--- config.mk ---
export PLATFORM = asap7
export DESIGN_NAME = lzc_norm_arbiter_flat
export DESIGN_NICKNAME = d
export VERILOG_FILES = /design/src/rtl/lzc_norm_arbiter_if.sv /design/src/rtl/lzc_norm_arbiter.sv /design/src/flat_wrapper.sv
export SDC_FILE = /design/constraint.sdc
export NUM_CORES = 1
export LEC_CHECK = 0
export ABC_AREA = 1
export CAP_MARGIN = 0
export CORE_MARGIN = 2
export CORE_UTILIZATION = 50
export CORNER = WC
export DETAILED_ROUTE_END_ITERATION = 10
export DONT_BUFFER_PORTS = 1
export HOLD_SLACK_MARGIN = 5.0
export PLACE_DENSITY = 0.73
export SLEW_MARGIN = 20
export SYNTH_ARGS = -nofsm -noshare
export SYNTH_HDL_FRONTEND = slang
export SYNTH_SLANG_ARGS = --single-unit
--- constraint.sdc ---
# times in ps, capacitances in fF
create_clock -name i_clk -period 950 [get_ports i_clk]
set_input_delay 190 -clock i_clk [delete_from_list [all_inputs] [get_ports i_clk]]
set_output_delay 190 -clock i_clk [all_outputs]
set_load 1 [all_outputs]
--- src/rtl/lzc_norm_arbiter_if.sv ---
// rtl/lzc_norm_arbiter_if.sv - request/operand and result handshake bundle for lzc_norm_arbiter
interface lzc_norm_arbiter_if;
  logic [1:0]  i_req;
  logic [31:0] i_data0;
  logic [31:0] i_data1;
  logic [7:0]  i_exp0;
  logic [7:0]  i_exp1;
  logic [1:0]  o_gnt;
  logic        o_valid;
  logic        i_ready;
  logic [31:0] o_data;
  logic [7:0]  o_exp;
  logic        o_id;
  logic        o_zero;
  logic        o_underflow;
  logic        o_busy;

  modport slave (
    input  i_req, i_data0, i_data1, i_exp0, i_exp1, i_ready,
    output o_gnt, o_valid, o_data, o_exp, o_id, o_zero, o_underflow, o_busy
  );

  modport master (
    output i_req, i_data0, i_data1, i_exp0, i_exp1, i_ready,
    input  o_gnt, o_valid, o_data, o_exp, o_id, o_zero, o_underflow, o_busy
  );
endinterface

--- src/rtl/lzc_norm_arbiter.sv ---
// rtl/lzc_norm_arbiter.sv - two-requester round-robin leading-zero normalizer
module lzc_norm_arbiter (
  input logic               i_clk,
  input logic               i_rst_n,
  lzc_norm_arbiter_if.slave bus
);

  typedef enum logic [1:0] {IDLE, COUNT, SHIFT, OUT} state_t;

  state_t      state;
  // Requester granted most recently; resets to 1 so requester 0 wins the first tie.
  logic        last_id;
  logic [31:0] cap_data;
  logic [7:0]  cap_exp;
  logic        cap_id;
  logic [4:0]  nlz_q;
  logic        zero_q;

  logic [4:0]  lz_cnt;
  logic        lz_zero;
  logic [1:0]  gnt;
  logic        gnt_id;

  logic        valid_q;
  logic [31:0] data_q;
  logic [7:0]  exp_q;
  logic        id_q;
  logic        zero_out_q;
  logic        uf_q;

  // Round-robin grant, only offered in IDLE and never while reset is held.
  always_comb begin
    gnt    = 2'b00;
    gnt_id = 1'b0;
    if (state == IDLE && i_rst_n) begin
      case (bus.i_req)
        2'b01: begin
          gnt    = 2'b01;
          gnt_id = 1'b0;
        end
        2'b10: begin
          gnt    = 2'b10;
          gnt_id = 1'b1;
        end
        2'b11: begin
          gnt_id = ~last_id;
          gnt    = last_id ? 2'b01 : 2'b10;
        end
        default: begin
          gnt    = 2'b00;
          gnt_id = 1'b0;
        end
      endcase
    end
  end

  // Leading-zero count of the captured significand; the highest set bit wins.
  always_comb begin
    lz_cnt  = 5'd0;
    lz_zero = (cap_data == 32'd0);
    for (int i = 0; i < 32; i++) begin
      if (cap_data[i]) begin
        lz_cnt = 5'(31 - i);
      end
    end
  end

  // Operation sequencer: capture, count, shift, then hold the result until consumed.
  always_ff @(posedge i_clk or negedge i_rst_n) begin
    if (!i_rst_n) begin
      state      <= IDLE;
      last_id    <= 1'b1;
      cap_data   <= 32'd0;
      cap_exp    <= 8'd0;
      cap_id     <= 1'b0;
      nlz_q      <= 5'd0;
      zero_q     <= 1'b0;
      valid_q    <= 1'b0;
      data_q     <= 32'd0;
      exp_q      <= 8'd0;
      id_q       <= 1'b0;
      zero_out_q <= 1'b0;
      uf_q       <= 1'b0;
    end else begin
      case (state)
        IDLE: begin
          if (gnt != 2'b00) begin
            cap_data <= gnt_id ? bus.i_data1 : bus.i_data0;
            cap_exp  <= gnt_id ? bus.i_exp1 : bus.i_exp0;
            cap_id   <= gnt_id;
            last_id  <= gnt_id;
            state    <= COUNT;
          end
        end
        COUNT: begin
          nlz_q  <= lz_cnt;
          zero_q <= lz_zero;
          state  <= SHIFT;
        end
        SHIFT: begin
          id_q <= cap_id;
          if (zero_q) begin
            data_q     <= 32'd0;
            exp_q      <= 8'd0;
            zero_out_q <= 1'b1;
            uf_q       <= 1'b0;
          end else if ({3'b000, nlz_q} <= cap_exp) begin
            data_q     <= cap_data << nlz_q;
            exp_q      <= cap_exp - {3'b000, nlz_q};
            zero_out_q <= 1'b0;
            uf_q       <= 1'b0;
          end else begin
            // Exponent is below 32 here, so this shift cannot run off the end.
            data_q     <= cap_data << cap_exp;
            exp_q      <= 8'd0;
            zero_out_q <= 1'b0;
            uf_q       <= 1'b1;
          end
          valid_q <= 1'b1;
          state   <= OUT;
        end
        OUT: begin
          if (bus.i_ready) begin
            valid_q <= 1'b0;
            state   <= IDLE;
          end
        end
        default: state <= IDLE;
      endcase
    end
  end

  assign bus.o_gnt       = gnt;
  assign bus.o_busy      = (state != IDLE);
  assign bus.o_valid     = valid_q;
  assign bus.o_data      = data_q;
  assign bus.o_exp       = exp_q;
  assign bus.o_id        = id_q;
  assign bus.o_zero      = zero_out_q;
  assign bus.o_underflow = uf_q;

endmodule

--- src/flat_wrapper.sv ---
// flat-port wrapper written by rule: the top's interface ports become plain ports
module lzc_norm_arbiter_flat 
  (i_clk, i_rst_n, bus_i_req, bus_i_data0, bus_i_data1, bus_i_exp0, bus_i_exp1, bus_i_ready, bus_o_gnt, bus_o_valid, bus_o_data, bus_o_exp, bus_o_id, bus_o_zero, bus_o_underflow, bus_o_busy);
  lzc_norm_arbiter_if bus_i ();
  input logic i_clk;
  input logic i_rst_n;
  input wire logic [$bits(bus_i.i_req)-1:0] bus_i_req;
  input wire logic [$bits(bus_i.i_data0)-1:0] bus_i_data0;
  input wire logic [$bits(bus_i.i_data1)-1:0] bus_i_data1;
  input wire logic [$bits(bus_i.i_exp0)-1:0] bus_i_exp0;
  input wire logic [$bits(bus_i.i_exp1)-1:0] bus_i_exp1;
  input wire logic [$bits(bus_i.i_ready)-1:0] bus_i_ready;
  output wire logic [$bits(bus_i.o_gnt)-1:0] bus_o_gnt;
  output wire logic [$bits(bus_i.o_valid)-1:0] bus_o_valid;
  output wire logic [$bits(bus_i.o_data)-1:0] bus_o_data;
  output wire logic [$bits(bus_i.o_exp)-1:0] bus_o_exp;
  output wire logic [$bits(bus_i.o_id)-1:0] bus_o_id;
  output wire logic [$bits(bus_i.o_zero)-1:0] bus_o_zero;
  output wire logic [$bits(bus_i.o_underflow)-1:0] bus_o_underflow;
  output wire logic [$bits(bus_i.o_busy)-1:0] bus_o_busy;
  assign bus_i.i_req = bus_i_req;
  assign bus_i.i_data0 = bus_i_data0;
  assign bus_i.i_data1 = bus_i_data1;
  assign bus_i.i_exp0 = bus_i_exp0;
  assign bus_i.i_exp1 = bus_i_exp1;
  assign bus_i.i_ready = bus_i_ready;
  assign bus_o_gnt = bus_i.o_gnt;
  assign bus_o_valid = bus_i.o_valid;
  assign bus_o_data = bus_i.o_data;
  assign bus_o_exp = bus_i.o_exp;
  assign bus_o_id = bus_i.o_id;
  assign bus_o_zero = bus_i.o_zero;
  assign bus_o_underflow = bus_i.o_underflow;
  assign bus_o_busy = bus_i.o_busy;
  lzc_norm_arbiter u_core (.i_clk(i_clk), .i_rst_n(i_rst_n), .bus(bus_i));
endmodule
# Word-level counts from Yosys, hierarchy flattened
# Index checks and enable logic that the tools add are counted.
# W data, S select, Z words.
[op_classes] add_sub_neg=1 order_cmp=1 eq_ne=8 n_shift=2 mux=51 n_bitwise=1 n_reduce_logical=9
[op_table] cell="$mux W5" count=32
[op_table] cell="$mux W32" count=3
[op_table] cell="$logic_not A32 Y1" count=1
[op_table] cell="$shl A32 B5 Y32" count=1
[op_table] cell="$shl A32 B8 Y32" count=1
[op_table] cell="$mux W8" count=3
[op_table] cell="$eq A2 B2 Y1 const B" count=4
[op_table] cell="$le A5 B8 Y1" count=1
[op_table] cell="$mux W2" count=4
[op_table] cell="$pmux W2 S4" count=1
[op_table] cell="$sub A8 B5 Y8" count=1
[op_table] cell="$pmux W2 S3" count=1
[op_table] cell="$reduce_and A2 Y1" count=3
[op_table] cell="$reduce_bool A2 Y1" count=3
[op_table] cell="$mux W1" count=5
[op_table] cell="$eq A2 B1 Y1 const B" count=2
[op_table] cell="$ne A2 B2 Y1 const B" count=2
[op_table] cell="$pmux W1 S2" count=2
[op_table] cell="$logic_not A2 Y1" count=1
[op_table] cell="$logic_and A1 B1 Y1" count=1
[op_table] cell="$not A1 Y1" count=1
[totals] reg_bits=94 in_bits=85 output_inout_bits=47 wordCells=86

# Longest topological paths before layout
# Gate-level depths: netlist of run 1.
[depth] depth_word=32 mapped_depth=23 depth_no_buf=22

# Worst setup path before layout of run 1
# No wires, ideal clock.
[synth_path] kind="flip-flop to flip-flop" from="register u_core.cap_exp[0]" to="register u_core.data_q[28], in the netlist u_core.bus.o_data[28]" setup_time_ps=33.0 arrival_time_ps=882.5 t_required_ps=917.0 setup_slack_ps=34.5 path_stages_with_launch=24 path_buffers=2 period_less_slack_ps=915.5 cell_sequence="DFFASRHQNx1 > INVx1 > OR2x2 > FAx1 > FAx1 > FAx1 > INVx1 > FAx1 > NAND2x2 > NOR2x2 > NAND2x2 > NOR2x1 > AOI21x1 > BUFx6f > NOR2x1 > AO21x1 > AND2x2 > AOI21x1 > NOR2x1 > AO21x1 > AO21x1 > NAND2x1 > AO32x1 > BUFx3"
[synth_via] elab_chain_len=3 word_cells_on_any_way=4 classes_between="1 x order compare; 1 x shift; 2 x mux"
[synth_lines] item="start: declaration" line_no="lzc_norm_arbiter.sv:14" text="logic [7:0] cap_exp;"
[synth_lines] item="start signal: assignment" line_no="lzc_norm_arbiter.sv:89" text="cap_exp <= gnt_id ? bus.i_exp1 : bus.i_exp0;"
[synth_lines] item="$shl A32 B8 Y32 or $le A5 B8 Y1 (tied branches)" line_no="lzc_norm_arbiter.sv:114, lzc_norm_arbiter.sv:107"
[synth_lines] item="$mux W32 (*)" line_no="lzc_norm_arbiter.sv:107" text="end else if ({3'b000, nlz_q} <= cap_exp) begin"
[synth_lines] item="$mux W32 (*)" line_no="lzc_norm_arbiter.sv:102" text="if (zero_q) begin"
[synth_lines] item="end signal: assignment" line_no="lzc_norm_arbiter.sv:108" text="data_q <= cap_data << nlz_q;"
[synth_lines] item="end signal: assignment" line_no="lzc_norm_arbiter.sv:114" text="data_q <= cap_data << cap_exp;"
[synth_lines] item="end: declaration" line_no="lzc_norm_arbiter.sv:25" text="logic [31:0] data_q;"
# Every way passes the cells marked *; elsewhere a longest branch is shown, timed or not.
# A chain may end at the register's enable or synchronous reset.

# Worst setup path after layout of run 1
[layout_path] from="register u_core.cap_exp[0]" to="register u_core.data_q[13], in the netlist u_core.bus.o_data[13]"
# The elaborated chain is that of the path after synthesis.

==> results.cfg, run 1 <==
[synthesis]
synthCells = 823
avgSynthCellArea_um2 = 0.1200
async_flop_share_pct = 100.0
yosysSeqAreaShare_pct = 36.08
ys.flop_type = DFFASRHQNx1
synth_warnings = 1
ys_ff_latch = 94
synth_cell_types = 30
netlist_area_um2 = 98.75

[timing]
maxSlewViolCount = 0
fin_skew_ps = 7.030
worst_pin_slew_ps = 230.9
period_share_pct = 97.97
hold_slack_ps = 58.62
rsz0062_at_grt = yes
fmax_mhz = 1074
final_hold_viol_count = 0
finalSetupViolCount = 0
fin_tns_setup_ps = 0
maxSlewHeadroom_pct = 27.84
fin_crit_ps = 930.7

[power]
p_leak_nw = 937.6
power_density_nw_per_um2 = 6773
power_mw = 0.7090
vdd_ir_drop_max_mv = 1.911

[cells_and_area]
antenna_cells = 0
area_growth_pct = 5.995
stdcell_count = 985
drive_above_1_share_pct = 15.06
final_nets = 967

[die]
rows = 51
core_area_um2 = 192.6
dieArea_um2 = 325.9
num_io_pins = 132
die_width_um = 18.05
initial_core_util_pct = 51.28
die_h_um = 18.05

[routing]
via_count = 7205
routed_wirelength_mm = 2.211
avgRoutedWirePerCell_um = 2.245
route.antenna.remaining_nets = 0
drc = 0
drtPass1Iterations = 4
vias_per_cell = 7.315
drtIter0Drc = 212

[place]
portBuffers = 0
dp_hpwl_mm = 1.715
place_congestion = 0.5515
dpl.cell_count = 951

[clocking]
cts_buffers = 9
htree_levels = 3
clkSinkCount = 94
cts_hold_buffers = 0
insertion_delay_ps = 97
cts.path.max_buffers = 2
path_clk_slew_ps = 41
clockRootBuffer = BUFx4
cts_tree = done

[global_route]
grt_pass1_wl_mm = 3.381
first_global_vias = 6427
overflow = 0
grt_max_degree = 96
grt_util_all_layers_pct = 8.001

[critical_path]
startpoint_type = flop
critPathLaunch = u_core.cap_exp[0]
reg2regPathDepth = 23
reg2reg_slack_ps = 19
crit_arrival_ps = 993
crit_end = u_core.bus.o_data[13]
critical_path_required_ps = 1012
critPathKind = flop to flop
cp-end-kind = flop
r2r-end = u_core.bus.o_data[13]
cp_max_fo = 8
reg2reg_from = u_core.cap_exp[0]

[run]
cap_violations = 0

[outcome]
status = complete, no violations

[min_path]
hold_path_class = primary input to asynchronous set/reset pin
==> placed cells by master (no fill, tap or decap) <==
cell type / netlist / layout
OA211x2: 6 / 6
INVx3: 0 / 1
AO22x2: 1 / 1
OR3x1: 44 / 44
TIEHIx1: 1 / 94
DFFASRHQNx1: 94 / 94
NAND2x2: 2 / 2
BUFx2: 80 / 26
AND2x2: 41 / 41
NOR2x2: 1 / 1
AND3x1: 12 / 12
NAND2x1: 28 / 28
OA21x2: 17 / 17
INVx1: 132 / 130
AOI21x1: 26 / 26
BUFx10: 0 / 4
INVx2: 1 / 3
BUFx3: 4 / 8
AO21x1: 142 / 140
AO21x2: 1 / 3
XOR2x2: 2 / 2
AO221x1: 6 / 6
NOR2x1: 69 / 69
OAI22x1: 2 / 2
XNOR2x2: 1 / 1
BUFx5: 0 / 1
OAI21x1: 24 / 24
FAx1: 4 / 4
AO32x1: 32 / 32
BUFx12f: 0 / 1
BUFx8: 0 / 2
AO22x1: 45 / 45
BUFx4: 0 / 10
BUFx6f: 2 / 2
OR2x2: 1 / 1
==> per-layer routing <==
layer | vias up | wire length, um | global-route usage, % | share of wire [%]
M7 | - | 0 | 0 | 0
M6 | 0 | 0 | 0 | 0
M5 | 2 | 124 | 3.241 | 5.6
M4 | 87 | 303 | 3.306 | 14
M3 | 545 | 926 | 13.53 | 42
M2 | 3824 | 856 | 19.63 | 39
M1 | 2747 | - | - | -
==> critical path: stages (launching register included) <==
cell and delay (ps):
DFFASRHQNx1 103, INVx1 28, OR2x2 36, FAx1 35, FAx1 56, FAx1 40, INVx1 31, FAx1 46
NAND2x2 39, NOR2x2 27, NAND2x2 32, NOR2x1 29, AOI21x1 42, BUFx10 51, NOR2x1 16, AO21x1 42
NOR2x1 18, AO21x1 33, NOR2x1 18, AO21x1 42, AND2x2 32, AO21x1 42, BUFx3 33, OAI22x1 19
==> registers in the layout, summed over array words and instances (netlist names), 2 cells and up <==
name,cells
u_core.bus.o_data,32
u_core.bus.o_exp,8
u_core.cap_data,32
u_core.cap_exp,8
u_core.nlz_q,5
u_core.state,2
==> cell type report <==
type / count / area (um2)
clock buffer: 15 / 1.954
clock inverter: 1 / 0.07290
multi-input combinational: 507 / 50.56
inverter: 133 / 5.861
fill: 1083 / 87.92
sequential: 94 / 35.63
tap: 102 / 2.974
tie: 94 / 4.112
timing repair buffer: 39 / 3.499
==> what timing repair did <==
| action | in CTS | in global routing |
|---|---|---|
| endpoints found under the setup margin | 0 | 12 |
| endpoints found under the hold margin | 0 | 0 |
| gates resized for setup | 0 | 8 |
| setup buffers | 0 | 16 |
==> synthesized netlist by cell type, types with 4 or more instances <==
cell type    instances  share of area (%)
BUFx3                4               0.35
NOR2x1              69                6.1
DFFASRHQNx1         94                 36
NAND2x1             28                2.5
FAx1                 4               0.83
OAI21x1             24                2.8
AO32x1              32                3.8
OA211x2              6               0.71
OR3x1               44                3.9
AOI21x1             26                3.1
AO21x1             142                 13
AO221x1              6               0.89
INVx1              132                5.8
AND3x1              12                1.1
BUFx2               80                5.9
AO22x1              45                6.0
OA21x2              17                1.8
AND2x2              41                3.6
==> per-stage QoR <==
step / util (%) / setup slack, ps / cell area, um2
after floorplan: - / 34.51 / 102.8
after global placement: 52.43 / 39.22 / 101.0
after detailed placement: 52.43 / 20.14 / 101.0
after CTS: 53.48 / 14.17 / 103.0
after global routing: 54.35 / -10.94 / 104.7
final: 54.35 / 19.27 / 104.7
==> logic make-up after synthesis <==
| group | count (synthesis) | share of synthesized area [%] |
|---|---|---|
| and+or+nand+nor | 198 | 17.72 |
| adders and majority gates | 4 | 0.8268 |
| AOI/OAI and AO/OA | 302 | 32.14 |
| other | 1 | 0.04429 |
| DFF | 94 | 36.08 |
| buffers and inverters | 221 | 12.70 |
| xor gates and xnor gates | 3 | 0.4872 |
==> power by group <==
group	total, mW	internal (mW)	switching, mW
clock network	0.0599	0.0303	0.0295
logic	0.459	0.216	0.242
registers	0.191	0.157	0.0329
==> how the worst min path moves through the flow <==
stage                            endpoint  slack [ps]  cells after the start
finish                u_core.bus.o_exp[0]          59                      0
global route        u_core.bus.o_data[29]          48                      0
CTS                   u_core.bus.o_exp[4]          55                      0
detailed placement  u_core.bus.o_data[12]          87                      1
global placement    u_core.bus.o_data[13]          86                      1
floorplan           u_core.bus.o_data[12]          80                      1
(Power assumes the default switching activity.)
==> inputs of run 2 (changes only) <==
--- a/config.mk
+++ b/config.mk
@@ -8,12 +8,12 @@
 export ABC_AREA = 1
 export CAP_MARGIN = 0
 export CORE_MARGIN = 2
-export CORE_UTILIZATION = 50
+export CORE_UTILIZATION = 60
 export CORNER = WC
 export DETAILED_ROUTE_END_ITERATION = 10
 export DONT_BUFFER_PORTS = 1
 export HOLD_SLACK_MARGIN = 5.0
-export PLACE_DENSITY = 0.73
+export PLACE_DENSITY = 0.83
 export SLEW_MARGIN = 20
 export SYNTH_ARGS = -nofsm -noshare
 export SYNTH_HDL_FRONTEND = slang
==> run 2 against run 1 <==
Worst setup slack improved by 6.0 ps. Worst hold slack got worse by 3.5 ps. Sequential share of layout area rose by 0.54 points. Final area fell by 1.6%. Global-route usage rose by 0.96 points. Combinational power fell by 2%. Via count rose by 0.14%. Wire length fell by 3.3%. Utilization rose by 11 points.
==> results.cfg, run 2 (synthesis gave the netlist of run 1 again) <==
[clocking]
cts_buffers = 9
clkSinkCount = 94
htree_levels = 3
path_clk_slew_ps = 41
cts_tree = done
cts.path.max_buffers = 2
clockRootBuffer = BUFx4
cts_hold_buffers = 0
insertion_delay_ps = 98

[die]
initial_core_util_pct = 62.39
rows = 46
dieArea_um2 = 283.2
num_io_pins = 132
core_area_um2 = 158.3
die_width_um = 16.83
die_h_um = 16.83

[cells_and_area]
antenna_cells = 0
area_growth_pct = 4.326
layout_commonest_cell = AO21x1
final_nets = 954
drive_above_1_share_pct = 13.91
stdcell_count = 962
mostFrequentLayoutCells = 141 x AO21x1, 129 x INVx1, 94 x DFFASRHQNx1, 94 x TIEHIx1, 68 x NOR2x1

[routing]
drtIter0Drc = 267
drtPass1Iterations = 4
via_count = 7215
route.antenna.remaining_nets = 0
drc = 0
vias_per_cell = 7.500
routed_wirelength_mm = 2.138
avgRoutedWirePerCell_um = 2.222

[power]
vdd_ir_drop_max_mv = 2.051
power_density_nw_per_um2 = 6677
p_leak_nw = 912.2

[global_route]
first_global_vias = 6477
grt_util_all_layers_pct = 8.956
grt_max_degree = 96
overflow = 0
grt_pass1_wl_mm = 3.303

[timing]
hold_slack_ps = 55.10
fmax_mhz = 1081
worst_pin_slew_ps = 216.1
final_hold_viol_count = 0
rsz0062_at_grt = yes
finalSetupViolCount = 0
fin_skew_ps = 7.403
fin_crit_ps = 924.7
setup_ws_ps = 25.28
maxSlewHeadroom_pct = 32.46
maxSlewViolCount = 0
period_share_pct = 97.34

[critical_path]
critPathKind = flop to flop
worst-path-buf-inv = 7
cp-end-kind = flop
worstPathCellList = INVx2 -> OR2x2 -> FAx1 -> FAx1 -> FAx1 -> INVx1 -> FAx1 -> NAND2x2 -> NOR2x2 -> NAND2x2 -> BUFx6f -> AOI21x1 -> BUFx6f -> BUFx6f -> AND2x2 -> AO21x2 -> INVx1 -> AO21x1 -> NOR2x1 -> AO21x1 -> INVx1 -> AO21x1 -> AO32x1
crit_arrival_ps = 995
startpoint_type = flop
reg2reg_slack_ps = 25
cpMostUsedCell = FAx1
cp_max_fo = 16
critical_path_required_ps = 1020
max_stage_delay_ps = 107
crit_slowest_cell = DFFASRHQNx1
path_delay_family = compound AO/OA/AOI/OAI gates

[place]
dpl.cell_count = 940
portBuffers = 0
dp_slack_ps = -1.926
dp_hpwl_mm = 1.728
place_congestion = 0.5909

[run]
cap_violations = 0

[min_path]
hold_path_class = primary input to asynchronous set/reset pin

[outcome]
status = complete, no violations
==> run 2: path summary, 6_finish.rpt <==
path                                            start               endpoint  cells past startpoint
worst min-delay path                          i_rst_n     u_core.cap_data[8]                      0
max in group asynchronous                     i_rst_n         u_core.last_id                      0
worst max-delay path                u_core.cap_exp[0]  u_core.bus.o_data[11]                     23
worst min register to register  u_core.bus.o_data[13]  u_core.bus.o_data[13]                      1
min in group i_clk              u_core.bus.o_data[13]  u_core.bus.o_data[13]                      1
worst max register to register      u_core.cap_exp[0]  u_core.bus.o_data[11]                     23
==> run 2: cell type report <==
class                           instances  area, um2
Fill cell                             826      55.26
Multi-Input combinational cell        507      50.61
Sequential cell                        94      35.63
Inverter                              133      5.876
Tie cell                               94      4.112
Tap cell                               92      2.683
Timing Repair Buffer                   26      2.624
Clock buffer                           11      1.064
Clock inverter                          5     0.4228
==> run 2: metal layers <==
| metal | track usage (%) | wire length, um |
|---|---|---|
| M7 | 0 | 0 |
| M6 | 0 | 0 |
| M5 | 3.391 | 99 |
| M4 | 4.090 | 328 |
| M3 | 16.77 | 977 |
| M2 | 19.76 | 732 |
==> run 2: worst reg2reg max path: cells and delay by family (launching register included) <==
kind	cells	stage delay (ps)
compound gates	6	216
buf+inv	7	209
fa+ha+maj	4	177
flops	1	107
simple gates	6	188
==> run 2: power breakdown <==
group	leakage, nW	total, mW	switching (mW)	internal [mW]
sequential	220	0.191	0.0331	0.157
clock	23.5	0.0474	0.0303	0.0170
combinational	668	0.450	0.241	0.208
==> run 2: through the flow <==
stage	power [mW]	setup TNS (ps)	instance area, um2	util [%]
6_report	0.6879	0	103.0	65.09
5_1_grt	0.7177	-16.07	103.0	65.09
4_1_cts	0.6812	-21.89	102.1	64.51
3_5_place_dp	0.6355	-1.944	100.5	63.52
3_3_place_gp	0.6269	0	100.5	63.52
2_1_floorplan	0.6119	0	102.8	-
==> run 2: repair_timing <==
action	CTS	global route
pin swaps	1	6
setup endpoints to repair	10	23
gates resized for setup	0	11
setup buffers	1	5
